### src/rtl/rf_pkg.sv
// Shared widths and the operand-fetch response bundle.
package rf_pkg;

  localparam int RF_DATA_W = 32;
  localparam int RF_ADDR_W = 5;

  typedef struct packed {
    logic [RF_DATA_W-1:0] a;
    logic [RF_DATA_W-1:0] b;
    logic [RF_ADDR_W-1:0] rd;
    logic                 rd_en;
  } rsp_t;

endpackage

### src/rtl/rf_operand_fetch_if.sv
// Issue request / operand response handshake bundle.
interface rf_operand_fetch_if #(
  parameter int data_w = 32,
  parameter int addr_w = 5
);

  logic              req_valid;
  logic              req_ready;
  logic [addr_w-1:0] req_ra;
  logic [addr_w-1:0] req_rb;
  logic [addr_w-1:0] req_rd;
  logic              req_rd_en;

  logic              rsp_valid;
  logic              rsp_ready;
  logic [data_w-1:0] rsp_a;
  logic [data_w-1:0] rsp_b;
  logic [addr_w-1:0] rsp_rd;
  logic              rsp_rd_en;

  modport master (
    output req_valid, req_ra, req_rb,
    output req_rd, req_rd_en, rsp_ready,
    input  req_ready, rsp_valid,
    input  rsp_a, rsp_b, rsp_rd, rsp_rd_en
  );

  modport slave (
    input  req_valid, req_ra, req_rb,
    input  req_rd, req_rd_en, rsp_ready,
    output req_ready, rsp_valid,
    output rsp_a, rsp_b, rsp_rd, rsp_rd_en
  );

endinterface

### src/rtl/rf_scoreboard.sv
// Busy bit per register: set on issue, cleared on writeback.
module rf_scoreboard #(
  parameter int addr_w = 5
) (
  input  logic              clk,
  input  logic              rst_n,
  input  logic              set_en,
  input  logic [addr_w-1:0] set_idx,
  input  logic              clr_en,
  input  logic [addr_w-1:0] clr_idx,
  input  logic [addr_w-1:0] idx_a,
  input  logic [addr_w-1:0] idx_b,
  input  logic [addr_w-1:0] idx_d,
  output logic              busy_a,
  output logic              busy_b,
  output logic              busy_d
);

  localparam int N = 2 ** addr_w;

  logic [N-1:0] busy;

  // WAW stalls keep set and clear off the same bit in one cycle
  always_ff @(posedge clk or negedge rst_n) begin
    if (!rst_n) begin
      busy <= '0;
    end else begin
      if (clr_en) busy[clr_idx] <= 1'b0;
      if (set_en) busy[set_idx] <= 1'b1;
    end
  end

  assign busy_a = busy[idx_a];
  assign busy_b = busy[idx_b];
  assign busy_d = busy[idx_d];

endmodule

### src/rtl/rf_operand_fetch.sv
// Operand fetch / writeback controller for a 2R1W register file.
// Optional same-cycle writeback forwarding: define RF_BYPASS_EN.
module rf_operand_fetch
  import rf_pkg::*;
#(
  parameter int data_w = RF_DATA_W,
  parameter int addr_w = RF_ADDR_W
) (
  input  logic              CLK,
  input  logic              RST_N,
  rf_operand_fetch_if.slave bus,
  input  logic              wb_valid,
  input  logic [addr_w-1:0] wb_rd,
  input  logic [data_w-1:0] wb_data,
  output logic [addr_w-1:0] RA,
  output logic [addr_w-1:0] RB,
  input  logic [data_w-1:0] DA,
  input  logic [data_w-1:0] DB,
  output logic [addr_w-1:0] RW,
  output logic              WE,
  output logic [data_w-1:0] DW
);

  logic        busy_a;
  logic        busy_b;
  logic        busy_d;
  logic        raw;
  logic        waw;
  logic        ready;
  logic        issue;
  logic [data_w-1:0] op_a;
  logic [data_w-1:0] op_b;
  rsp_t        rsp_q;
  logic        valid_q;

  assign RA = bus.req_ra;
  assign RB = bus.req_rb;
  assign WE = wb_valid;
  assign RW = wb_rd;
  assign DW = wb_data;

  rf_scoreboard #(.addr_w(addr_w)) u_sb (
    .clk     (CLK),
    .rst_n   (RST_N),
    .set_en  (issue && bus.req_rd_en),
    .set_idx (bus.req_rd),
    .clr_en  (wb_valid),
    .clr_idx (wb_rd),
    .idx_a   (bus.req_ra),
    .idx_b   (bus.req_rb),
    .idx_d   (bus.req_rd),
    .busy_a  (busy_a),
    .busy_b  (busy_b),
    .busy_d  (busy_d)
  );

`ifdef RF_BYPASS_EN
  logic fwd_a;
  logic fwd_b;

  assign fwd_a = wb_valid && (wb_rd == bus.req_ra);
  assign fwd_b = wb_valid && (wb_rd == bus.req_rb);
  assign op_a  = fwd_a ? wb_data : DA;
  assign op_b  = fwd_b ? wb_data : DB;
  assign raw   = (busy_a && !fwd_a) || (busy_b && !fwd_b);
`else
  assign op_a  = DA;
  assign op_b  = DB;
  assign raw   = busy_a || busy_b;
`endif

  assign waw   = bus.req_rd_en && busy_d;
  assign ready = RST_N && (!valid_q || bus.rsp_ready)
              && !raw && !waw;
  assign issue = bus.req_valid && ready;

  always_ff @(posedge CLK or negedge RST_N) begin
    if (!RST_N) begin
      valid_q <= 1'b0;
      rsp_q   <= '0;
    end else if (issue) begin
      valid_q     <= 1'b1;
      rsp_q.a     <= op_a;
      rsp_q.b     <= op_b;
      rsp_q.rd    <= bus.req_rd;
      rsp_q.rd_en <= bus.req_rd_en;
    end else if (bus.rsp_ready) begin
      valid_q <= 1'b0;
    end
  end

  assign bus.req_ready = ready;
  assign bus.rsp_valid = valid_q;
  assign bus.rsp_a     = rsp_q.a;
  assign bus.rsp_b     = rsp_q.b;
  assign bus.rsp_rd    = rsp_q.rd;
  assign bus.rsp_rd_en = rsp_q.rd_en;

endmodule

### src/flat_wrapper.sv
// flat-port wrapper written by rule: the top's interface ports become plain ports
module rf_operand_fetch_flat import rf_pkg::*;
#(
  parameter int data_w = RF_DATA_W,
  parameter int addr_w = RF_ADDR_W
)
  (CLK, RST_N, wb_valid, wb_rd, wb_data, RA, RB, DA, DB, RW, WE, DW, bus_req_valid, bus_req_ra, bus_req_rb, bus_req_rd, bus_req_rd_en, bus_rsp_ready, bus_req_ready, bus_rsp_valid, bus_rsp_a, bus_rsp_b, bus_rsp_rd, bus_rsp_rd_en);
  rf_operand_fetch_if #(.data_w(data_w), .addr_w(addr_w)) bus_i ();
  input  logic CLK;
  input  logic RST_N;
  input  logic wb_valid;
  input  logic [addr_w-1:0] wb_rd;
  input  logic [data_w-1:0] wb_data;
  output logic [addr_w-1:0] RA;
  output logic [addr_w-1:0] RB;
  input  logic [data_w-1:0] DA;
  input  logic [data_w-1:0] DB;
  output logic [addr_w-1:0] RW;
  output logic WE;
  output logic [data_w-1:0] DW;
  input wire logic [$bits(bus_i.req_valid)-1:0] bus_req_valid;
  input wire logic [$bits(bus_i.req_ra)-1:0] bus_req_ra;
  input wire logic [$bits(bus_i.req_rb)-1:0] bus_req_rb;
  input wire logic [$bits(bus_i.req_rd)-1:0] bus_req_rd;
  input wire logic [$bits(bus_i.req_rd_en)-1:0] bus_req_rd_en;
  input wire logic [$bits(bus_i.rsp_ready)-1:0] bus_rsp_ready;
  output wire logic [$bits(bus_i.req_ready)-1:0] bus_req_ready;
  output wire logic [$bits(bus_i.rsp_valid)-1:0] bus_rsp_valid;
  output wire logic [$bits(bus_i.rsp_a)-1:0] bus_rsp_a;
  output wire logic [$bits(bus_i.rsp_b)-1:0] bus_rsp_b;
  output wire logic [$bits(bus_i.rsp_rd)-1:0] bus_rsp_rd;
  output wire logic [$bits(bus_i.rsp_rd_en)-1:0] bus_rsp_rd_en;
  assign bus_i.req_valid = bus_req_valid;
  assign bus_i.req_ra = bus_req_ra;
  assign bus_i.req_rb = bus_req_rb;
  assign bus_i.req_rd = bus_req_rd;
  assign bus_i.req_rd_en = bus_req_rd_en;
  assign bus_i.rsp_ready = bus_rsp_ready;
  assign bus_req_ready = bus_i.req_ready;
  assign bus_rsp_valid = bus_i.rsp_valid;
  assign bus_rsp_a = bus_i.rsp_a;
  assign bus_rsp_b = bus_i.rsp_b;
  assign bus_rsp_rd = bus_i.rsp_rd;
  assign bus_rsp_rd_en = bus_i.rsp_rd_en;
  rf_operand_fetch #(.data_w(data_w), .addr_w(addr_w)) u_core (.CLK(CLK), .RST_N(RST_N), .bus(bus_i), .wb_valid(wb_valid), .wb_rd(wb_rd), .wb_data(wb_data), .RA(RA), .RB(RB), .DA(DA), .DB(DB), .RW(RW), .WE(WE), .DW(DW));
endmodule
### config.mk
export PLATFORM = asap7
export DESIGN_NAME = rf_operand_fetch_flat
export DESIGN_NICKNAME = d
export VERILOG_FILES = /design/src/rtl/rf_pkg.sv /design/src/rtl/rf_operand_fetch_if.sv /design/src/rtl/rf_scoreboard.sv /design/src/rtl/rf_operand_fetch.sv /design/src/flat_wrapper.sv
export SDC_FILE = /design/constraint.sdc
export NUM_CORES = 1
export LEC_CHECK = 0
export BUFFER_PORTS_ARGS = -buffer_cell BUFx2_ASAP7_75t_R
export CAP_MARGIN = 10
export CORE_MARGIN = 2.5
export CORE_UTILIZATION = 30
export CORNER = TC
export DETAILED_ROUTE_END_ITERATION = 7
export PLACE_DENSITY_LB_ADDON = 0.15
export SLEW_MARGIN = 15
export SYNTH_ARGS = -nofsm -noshare
export SYNTH_HDL_FRONTEND = slang
export SYNTH_SLANG_ARGS = --single-unit
export TNS_END_PERCENT = 30
### constraint.sdc
# times in ps, capacitances in fF
create_clock -name CLK -period 610 [get_ports CLK]
set_input_delay 183 -clock CLK [delete_from_list [all_inputs] [get_ports CLK]]
set_output_delay 183 -clock CLK [all_outputs]
set_load 2 [all_outputs]
==> results.sh, run 1 <==
export IMPL_grt_util_m2=0.137
export IMPL_synthDistinctLibCells=26
export IMPL_power_switching_mw=0.309
export IMPL_drv_slew=0
export IMPL_post_route_drc_count=0
export IMPL_clkPwrFrac=0.144
export IMPL_place_worst_setup_slack_ps=-41.3
export IMPL_seq_power_share=0.415
export IMPL_cts_tree="built"
export IMPL_die_height_um=22.2
export IMPL_rows=63
export IMPL_p_per_area_nw_per_um2=7430
export IMPL_fin_skew_ps=5.91
export IMPL_mostFrequentLayoutCell="BUFx2"
export IMPL_initial_core_util=0.305
export IMPL_critPathLaunchType="primary input"
export IMPL_cp_slowest_stage_delay_ps=45
export IMPL_hold_viol=0
export IMPL_wirelength_mm=2.74
export IMPL_cts_buffer_depth=2
export IMPL_htreeDepth=3
export IMPL_crit_required_ps=427
export IMPL_antenna_cells=0
export IMPL_rsz0062_at_grt="true"
export IMPL_intPower_mw=0.516
export IMPL_crit_top_cell="BUFx12f"
export IMPL_busiest_layer="M2"
export IMPL_max_freq_mhz=1620
export IMPL_synth_avg_cell_area_um2=0.130
export IMPL_peakVddDrop_mv=2.21
export IMPL_syn_area_um2=89.0
export IMPL_power_leakage_nw=77.6
export IMPL_crit_type="primary input to output port"
export IMPL_dieArea_um2=494
export IMPL_ant_nets=0
export IMPL_grt_max_degree=86
export IMPL_use_m4=0.0278
export IMPL_vias=7154
export IMPL_comb_power_share=0.441
export IMPL_worst_path_max_delay_cell="OR5x1"
export IMPL_grt_pass1_wl_mm=3.91
export IMPL_first_pass_iters=4
export IMPL_wl_per_cell_um=2.61
export IMPL_layout_min_cycle_time_ps=618
export IMPL_nets=1042
export IMPL_endpoint_kind="output port"
export IMPL_fin_tns_setup_ps=-8.38
export IMPL_drive_gt1_frac=0.396
export IMPL_clock_latency_ps=69
export IMPL_setup_ws_ps=-8.38
export IMPL_mostFrequentLayoutCells="BUFx2, INVx1, DFFASRHQNx1, TIEHIx1, AO21x2"
export IMPL_crit_chain="BUFx12f -> BUFx12f -> INVx1 -> NAND2x1 -> AO32x1 -> OR5x1 -> OA211x2 -> AOI22x1 -> AND4x1 -> BUFx3"
export IMPL_failed_checks="setup timing"
export IMPL_synth_seq_area_share=0.439
export IMPL_ys_ff_latch=103
export IMPL_relSlewSlack=0.344
export IMPL_cts_root_buffer="BUFx4"
export IMPL_drt_iter0_drc=153
export IMPL_die_w_um=22.2
export IMPL_hpwl_mm=2.15
export IMPL_crit_arrival_ps=435
export IMPL_worstPathMaxFanout=10
export IMPL_max_cap_violations=0
export IMPL_first_global_vias=6384
export IMPL_gp_congestion=0.548
export IMPL_setup_violations_final=1
export IMPL_clkTransAtPathRegs_ps=33
export IMPL_hp_class="flip-flop to flip-flop"
export IMPL_outcome="finished with violations"
export IMPL_cts_sinks=103
export IMPL_avgViaCountPerCell=6.81
export IMPL_grtUsageTotal=0.0645
export IMPL_core_area_um2=292
export IMPL_fin_crit_sh=1.01
export IMPL_switching_share=0.375
export IMPL_m3_usage=0.116
export IMPL_io_buffers=177
export IMPL_syn_to_final_growth_pct=24.7
export IMPL_yosysWarningCount=1
export IMPL_tightest_slew_ps=210
export IMPL_cts_buffers_inserted=9
export IMPL_grt_overflow_total=0
export IMPL_pin_count=242
export IMPL_synth_cells=685
[what timing repair did]
action                     4_1_cts  5_1_grt
setup buffers                    1        0
pin swaps                        5        2
gates resized for setup         30        5
setup endpoints to repair        1        1
hold buffers                     0        0
gates cloned                     3        0
[routing by layer]
| layer | vias to the layer above | routed length [um] |
|---|---|---|
| M1 | 2668 | - |
| M2 | 3942 | 1060 |
| M3 | 341 | 1160 |
| M4 | 181 | 247 |
| M5 | 22 | 255 |
| M6 | 0 | 20 |
| M7 | - | 0 |
[kinds of logic (layout without fill, tap and decap cells)]
family                 count (synthesis)  count (layout)  share of synthesized area
buffers and inverters                200             338                      0.132
other                                  1             103                   0.000491
AND/OR/NAND/NOR                      194             194                      0.207
AO/OA/AOI/OAI                        187             187                      0.222
flip-flops                           103             103                      0.439
[per-stage QoR]
step	cells	hold slack [ps]	total power, mW	util	area (um^2)
finish	1051	57.3	0.825	0.380	111
global route	1051	60.2	0.862	0.380	111
CTS	1051	57.5	0.836	0.380	111
detailed placement	1031	58.4	0.715	0.366	107
global placement	1031	59.2	0.715	0.366	107
floorplan	787	56.2	0.588	-	94.1
[synthesized netlist by cell type]
cell         instances  area (um^2)
AND2x2               6        0.525
AND3x1              29         2.54
AND4x1              76         7.76
AND4x2               4        0.467
AO21x1              32         2.80
AO21x2              82         8.37
AO222x2              1        0.175
AO32x1               3        0.350
AOI21x1             35         4.08
AOI22x1              1        0.146
BUFx2               82         5.98
BUFx3                9        0.787
BUFx6f               2        0.292
DFFASRHQNx1        103         39.0
INVx1              107         4.68
NAND2x1             49         4.29
NAND3x1              1        0.160
NOR2x1              15         1.31
OA211x2             30         3.50
OA21x2               2        0.204
OAI21x1              1        0.117
OR2x2                1       0.0875
OR3x1                2        0.175
OR4x1                8        0.816
OR5x1                3        0.350
TIEHIx1              1       0.0437
[power by group through the flow]
stage	logic, mW	clock network, mW	registers [mW]
3_5_place_dp	0.366	0	0.349
6_report	0.364	0.119	0.342
3_3_place_gp	0.367	0	0.348
2_1_floorplan	0.246	0	0.342
4_1_cts	0.371	0.123	0.342
5_1_grt	0.388	0.128	0.346
[worst max-delay path: cells and delay by family]
kind                   cells  cell delay, ps
AND/OR/NAND/NOR            3              89
AO/OA/AOI/OAI              3              93
buffers and inverters      4              67
[registers in the layout (all words and copies together), names as in the netlist]
name                  count
u_core.bus.rsp_b         32
u_core.bus.rsp_rd         5
u_core.bus.rsp_a         32
u_core.u_sb.busy         32
u_core.bus.rsp_rd_en      1
u_core.bus.rsp_valid      1
[path summary, 6_finish.rpt]
| check | from | to | slack [ps] | cells past startpoint |
|---|---|---|---|---|
| max in group asynchronous | RST_N | u_core.bus.rsp_a[13] | 367 | 2 |
| worst max register to register | u_core.u_sb.busy[4] | u_core.bus.rsp_b[11] | 120 | 10 |
| worst min-delay path | u_core.bus.rsp_a[31] | u_core.bus.rsp_a[31] | 57 | 1 |
| worst min register to register | u_core.bus.rsp_a[31] | u_core.bus.rsp_a[31] | 57 | 1 |
| min in group asynchronous | RST_N | u_core.bus.rsp_b[21] | 108 | 1 |
| worst max-delay path | bus_req_rb[1] | bus_req_ready | -8 | 10 |
[area by class of cell]
type	count	area (um^2)
fillers	1587	181
flip-flops and latches	103	39.0
multi-input cells	381	38.8
repair buffers	215	18.1
inverters	107	4.75
tie cells	103	4.51
well taps	126	3.67
clock buffers	10	1.12
clock inverters	6	1.09
No activity file was read; power rests on OpenSTA's default activity.
==> run 2: changes to the inputs <==
--- a/config.mk
+++ b/config.mk
@@ -11,7 +11,7 @@
 export CORE_UTILIZATION = 30
 export CORNER = TC
 export DETAILED_ROUTE_END_ITERATION = 7
-export PLACE_DENSITY_LB_ADDON = 0.15
+export PLACE_DENSITY = 0.55
 export SLEW_MARGIN = 15
 export SYNTH_ARGS = -nofsm -noshare
 export SYNTH_HDL_FRONTEND = slang
==> run 2 against run 1 <==
- sequential share of layout area is 0.074 points higher
- largest power group unchanged
- the flow still finishes with violations (setup timing)
- global-route usage about the same
- total power about the same
- via count up 3.7%
- critical path depth is 2 lower
- register-to-register slack lost 4 ps
- clock skew increased by 1.9 ps
==> results.sh, run 2 (synthesis gave the netlist of run 1 again) <==
export IMPL_outcome="finished with violations"
export IMPL_failed_checks="setup timing"
export IMPL_drt_m2_wl_um=999
export IMPL_crit_arrival_ps=438
export IMPL_cts_tree="built"
export IMPL_hold_viol=0
export IMPL_cts_root_buffer="BUFx4"
export IMPL_clkTransAtPathRegs_ps=36
export IMPL_wl_m4_um=250
export IMPL_gp_congestion=0.570
export IMPL_fin_skew_ps=7.84
export IMPL_hold_start="u_core.bus.rsp_a[31]"
export IMPL_rr_endpoint="u_core.u_sb.busy[31]"
export IMPL_hpwl_mm=2.06
export IMPL_htreeDepth=3
export IMPL_antenna_cells=0
export IMPL_peakVddDrop_mv=2.44
export IMPL_whs_path_depth=1
export IMPL_rows=63
export IMPL_core_area_um2=292
export IMPL_avgViaCountPerCell=7.04
export IMPL_first_global_vias=6590
export IMPL_max_freq_mhz=1610
export IMPL_mostFrequentLayoutCells="BUFx2, INVx1, DFFASRHQNx1, TIEHIx1, AO21x2"
export IMPL_cp_startpoint="bus_req_ra[2]"
export IMPL_drv_slew=0
export IMPL_clock_latency_ps=72
export IMPL_grt_pass1_wl_mm=3.94
export IMPL_pin_count=242
export IMPL_tightest_slew_ps=215
export IMPL_max_cap_violations=0
export IMPL_critPathLaunchType="primary input"
export IMPL_worstPathMaxFanout=5
export IMPL_hp_class="flip-flop to flip-flop"
export IMPL_reg2reg_depth=9
export IMPL_r2r_start="u_core.u_sb.busy[4]"
export IMPL_io_buffers=177
export IMPL_dp_cells=1034
export IMPL_finalCoreUtilization=0.379
export IMPL_cts_buffer_depth=2
export IMPL_crit_required_ps=427
export IMPL_grt_overflow_total=0
export IMPL_cts_buffers_inserted=9
export IMPL_r2r_slack_ps=116
export IMPL_nets=1045
export IMPL_die_height_um=22.2
export IMPL_dieArea_um2=494
export IMPL_first_pass_iters=3
export IMPL_layout_min_cycle_time_ps=621
export IMPL_wl_per_cell_um=2.58
export IMPL_power_leakage_nw=76.4
export IMPL_syn_to_final_growth_pct=24.5
export IMPL_drt_iter0_drc=188
export IMPL_fin_crit_sh=1.02
export IMPL_setup_violations_final=1
export IMPL_initial_core_util=0.305
export IMPL_post_route_drc_count=0
export IMPL_p_per_area_nw_per_um2=7450
export IMPL_rsz0062_at_grt="true"
export IMPL_grt_max_degree=76
export IMPL_mostFrequentLayoutCell="BUFx2"
export IMPL_holdPathEnd="u_core.bus.rsp_a[31]"
export IMPL_grtUsageTotal=0.0641
export IMPL_instances_no_fill=1054
export IMPL_ant_nets=0
export IMPL_die_w_um=22.2
export IMPL_drive_gt1_frac=0.394
export IMPL_relSlewSlack=0.328
export IMPL_cts_sinks=103
export IMPL_wl_m3_mm=1.20
export IMPL_place_worst_setup_slack_ps=-43.1
export IMPL_vias=7419
export IMPL_endpoint_kind="output port"
export IMPL_wirelength_mm=2.72
export IMPL_hold_buffers=0
export IMPL_crit_type="primary input to output port"
export IMPL_setup_ws_ps=-11.1
## run 2: cell count changes in the layout (fill, tap and decap cells not counted), sizes merged
cell  delta
INV      +1
BUF      +2
## run 2: layout make-up
cell class / instances / area [um^2]
clock buffer: 9 / 0.919
clock inverter: 7 / 1.25
fill: 1529 / 181
inverter: 107 / 4.78
multi-input combinational: 381 / 38.6
sequential: 103 / 39.0
tap: 126 / 3.67
tie: 103 / 4.51
timing repair buffer: 218 / 18.1
## run 2: how the worst max path moves through the flow
stage                    end  slack (ps)  depth (start not counted)
2_1_floorplan  bus_req_ready          -6                         10
3_3_place_gp   bus_req_ready         -43                          9
3_5_place_dp   bus_req_ready         -43                          9
4_1_cts        bus_req_ready         -13                          9
5_1_grt        bus_req_ready         -19                          9
6_report       bus_req_ready         -11                          8
## run 2: metrics by stage
| step | hold slack [ps] | area, um^2 | TNS [ps] | power [mW] |
|---|---|---|---|---|
| floorplan | 56.2 | 94.1 | -6.13 | 0.588 |
| global placement | 58.4 | 107 | -2237 | 0.713 |
| detailed placement | 58.3 | 107 | -2257 | 0.713 |
| CTS | 56.9 | 111 | -13.0 | 0.834 |
| global route | 58.2 | 111 | -19.4 | 0.859 |
| finish | 56.7 | 111 | -11.1 | 0.825 |
## run 2: power breakdown
part | leakage [nW] | switching (mW) | total, mW | internal, mW
logic | 56.8 | 0.187 | 0.363 | 0.175
registers | 17.4 | 0.0441 | 0.342 | 0.298
clock network | 2.23 | 0.0838 | 0.120 | 0.0363
total | 76.4 | 0.315 | 0.825 | 0.510
## run 2: worst max-delay path, stage by stage
cell	delay [ps]
BUFx2	22
AND2x2	27
OA211x2	36
OR5x1	45
OA211x2	40
AOI22x1	23
AND4x1	38
BUFx3	22
## run 2: per-layer routing
| metal | global-route usage | part of all wire |
|---|---|---|
| M3 | 0.118 | 0.44 |
| M4 | 0.0248 | 0.092 |
| M2 | 0.137 | 0.37 |
| M5 | 0.0354 | 0.096 |
| M6 | 0.00224 | 0.0029 |
| M7 | 0 | 0 |
## run 2: repair_timing
item / 4_1_cts / 5_1_grt
pin swaps: 6 / 6
setup endpoints to repair: 1 / 1
setup buffers: 1 / 0
cloned: 3 / 0
resized for setup: 25 / 8
==> run 3: changes to the inputs <==
--- a/config.mk
+++ b/config.mk
@@ -11,9 +11,11 @@
 export CORE_UTILIZATION = 30
 export CORNER = TC
 export DETAILED_ROUTE_END_ITERATION = 7
-export PLACE_DENSITY = 0.55
+export PLACE_DENSITY = 0.56
 export SLEW_MARGIN = 15
 export SYNTH_ARGS = -nofsm -noshare
 export SYNTH_HDL_FRONTEND = slang
+export SYNTH_HIERARCHICAL = 1
+export SYNTH_MINIMUM_KEEP_SIZE = 0
 export SYNTH_SLANG_ARGS = --single-unit
 export TNS_END_PERCENT = 30
==> run 3 against run 2 <==
- the run still ends with setup timing unresolved
- total power shrank 10%
- first-iteration DRC count shrank 15%
- count of clock-buffer cells in the layout grew 1
- clock skew grew 0.31 ps
- clock power is essentially flat
- combinational power shrank 14%
==> results.sh, run 3 <==
export IMPL_core_area_um2=285
export IMPL_syn_to_final_growth_pct=24.4
export IMPL_fin_tns_setup_ps=-8.86
export IMPL_finalCoreUtilization=0.381
export IMPL_setup_violations_final=1
export IMPL_worstPathMaxFanout=8
export IMPL_vias=7002
export IMPL_antenna_cells=0
export IMPL_grt_max_degree=71
export IMPL_intPower_mw=0.464
export IMPL_synth_simple_area_share=0.193
export IMPL_critPathLaunchType="primary input"
export IMPL_cts_tree="built"
export IMPL_first_global_vias=6314
export IMPL_netlist_area_leader_share=0.448
export IMPL_multi_input_area_um2=35.7
export IMPL_grtUsageTotal=0.0628
export IMPL_io_buffers=177
export IMPL_grt_overflow_total=0
export IMPL_power_switching_mw=0.277
export IMPL_regArea_um2=39.0
export IMPL_die_height_um=22.0
export IMPL_yosysTopAreaCell="DFFASRHQNx1"
export IMPL_r2r_slack_ps=95
export IMPL_cts_sinks=103
export IMPL_fin_crit_sh=1.01
export IMPL_ys_ff_latch=103
export IMPL_layout_min_cycle_time_ps=619
export IMPL_peakVddDrop_mv=2.19
export IMPL_die_w_um=22.0
export IMPL_cts_buffer_depth=2
export IMPL_wl_per_cell_um=2.51
export IMPL_rows=62
export IMPL_mostFrequentLayoutCell="BUFx2"
export IMPL_clkPwrFrac=0.161
export IMPL_synth_cells=676
export IMPL_synth_top_cells_by_count="INVx1, DFFASRHQNx1, AO21x1"
export IMPL_synth_fa_ha_area_frac=0
export IMPL_dieArea_um2=486
export IMPL_num_fill_cells=1501
export IMPL_crit_required_ps=427
export IMPL_synth_comb_area_leader="compound AO/OA/AOI/OAI gates"
export IMPL_gp_congestion=0.542
export IMPL_avgViaCountPerCell=6.71
export IMPL_grt_pass1_wl_mm=3.76
export IMPL_clock_latency_ps=71
export IMPL_crit_type="primary input to output port"
export IMPL_async_flop_share=1.00
export IMPL_postCtsSetupBuffers=0
export IMPL_cts_root_buffer="BUFx4"
export IMPL_synth_avg_cell_area_um2=0.129
export IMPL_worst_path_max_delay_cell="AO33x2"
export IMPL_initial_core_util=0.306
export IMPL_switching_share=0.374
export IMPL_synthDistinctLibCells=22
export IMPL_endpoint_kind="output port"
export IMPL_nets=1037
export IMPL_hold_viol=0
export IMPL_drv_slew=0
export IMPL_yosysWarningCount=34
export IMPL_seq_power_share=0.419
export IMPL_clkTransAtPathRegs_ps=37
export IMPL_mostFrequentLayoutCells="BUFx2, INVx1, DFFASRHQNx1, TIEHIx1, AO21x1"
export IMPL_synth_area_leaders="DFFASRHQNx1, AO21x1, AND3x1"
export IMPL_synth_xor_area_frac=0
export IMPL_pin_count=242
export IMPL_setup_ws_ps=-8.86
export IMPL_comb_power_share=0.420
export IMPL_hpwl_mm=2.02
export IMPL_wirelength_mm=2.62
export IMPL_drive_gt1_frac=0.322
export IMPL_synth_ff_type="DFFASRHQNx1"
export IMPL_crit_arrival_ps=436
export IMPL_max_cap_violations=0
export IMPL_tightest_slew_ps=166
export IMPL_relSlewSlack=0.481
export IMPL_synth_compound_area_frac=0.215
export IMPL_syn_area_um2=87.2
export IMPL_ant_nets=0
export IMPL_synth_seq_area_share=0.448
export IMPL_htreeDepth=3
export IMPL_power_leakage_nw=74.2
export IMPL_fin_skew_ps=8.15
export IMPL_crit_chain="BUFx12f -> BUFx12f -> NAND2x1 -> OA211x2 -> OR3x1 -> AO33x2 -> OR3x1 -> NAND2x1 -> AND4x2 -> BUFx6f"
export IMPL_hold_buffers=0
export IMPL_first_pass_iters=4
export IMPL_post_route_drc_count=0
export IMPL_rsz0062_at_grt="true"
export IMPL_failed_checks="setup timing"
export IMPL_outcome="finished with violations"
export IMPL_post_synth_top_count_cell="INVx1"
export IMPL_max_freq_mhz=1620
export IMPL_p_per_area_nw_per_um2=6830
export IMPL_drt_iter0_drc=159
export IMPL_cp_slowest_stage_delay_ps=39
export IMPL_cts_buffers_inserted=9
export IMPL_hp_class="flip-flop to flip-flop"
## run 3: cell count changes in the layout (fill, tap and decap cells not counted), moves of 27 or more
cell     before  now
AND3x1       29   87
AOI21x1      35    8
OR3x1         2   37
AO21x2       82    6
AO21x1       32   96
AND4x1       76    6
## run 3: cells by family (layout without fill, tap and decap cells)
kind of cell,after synthesis,count (layout)
compound gates,185,185
buf+inv,196,339
flops,103,103
other cells,2,103
simple gates,190,190
## run 3: layer usage
| metal | wire length [um] | global-route usage | part of all wire |
|---|---|---|---|
| M3 | 1150 | 0.115 | 0.44 |
| M4 | 307 | 0.0319 | 0.12 |
| M7 | 0 | 0 | 0 |
| M5 | 269 | 0.0391 | 0.10 |
| M6 | 7 | 0.00175 | 0.0027 |
| M2 | 885 | 0.123 | 0.34 |
## run 3: layout make-up
| class | count | share of cell area |
|---|---|---|
| sequential | 103 | 0.360 |
| multi-input combinational | 375 | 0.329 |
| timing repair buffer | 215 | 0.172 |
| inverter | 108 | 0.0439 |
| tie | 103 | 0.0415 |
| tap | 124 | 0.0333 |
| clock buffer | 10 | 0.0103 |
| clock inverter | 6 | 0.00994 |
## run 3: power by group through the flow
stage	Combinational [mW]	Clock (mW)	Sequential [mW]
floorplan	0.206	0	0.311
global placement	0.311	0	0.316
detailed placement	0.311	0	0.317
CTS	0.317	0.122	0.311
global route	0.331	0.127	0.315
finish	0.311	0.119	0.311
## run 3: repair_timing
| item | CTS | global route |
|---|---|---|
| resized for setup | 31 | 1 |
| pin swaps | 14 | 3 |
| setup endpoints to repair | 1 | 1 |
| cloned | 3 | 0 |
## run 3: metrics by stage
| stage | instances | cell area (um^2) | power, mW | setup slack (ps) | hold slack, ps |
|---|---|---|---|---|---|
| 6_report | 1044 | 109 | 0.741 | -8.86 | 66.2 |
| 5_1_grt | 1044 | 109 | 0.773 | -13.6 | 67.8 |
| 4_1_cts | 1044 | 108 | 0.750 | -10.2 | 66.7 |
| 3_5_place_dp | 1025 | 104 | 0.629 | -30.8 | 68.4 |
| 3_3_place_gp | 1025 | 104 | 0.627 | -32.1 | 67.8 |
| 2_1_floorplan | 777 | 91.8 | 0.517 | 0.328 | 66.7 |
## run 3: critical path: cells and delay by family
| kind | cells | cell delay, ps |
|---|---|---|
| simple gates | 5 | 121 |
| buf+inv | 3 | 53 |
| compound gates | 2 | 76 |
## run 3: final timing paths
kind                                      start                   end  cells past startpoint
max                               bus_req_rd[1]         bus_req_ready                     10
min                         u_core/u_sb/busy[8]   u_core/u_sb/busy[8]                      2
max reg2reg                u_core/u_sb/busy[10]  u_core/bus.rsp_a[15]                     12
min reg2reg                 u_core/u_sb/busy[8]   u_core/u_sb/busy[8]                      2
max in group asynchronous                 RST_N  u_core/bus.rsp_a[31]                      3
min in group asynchronous                 RST_N  u_core/u_sb/busy[31]                      2
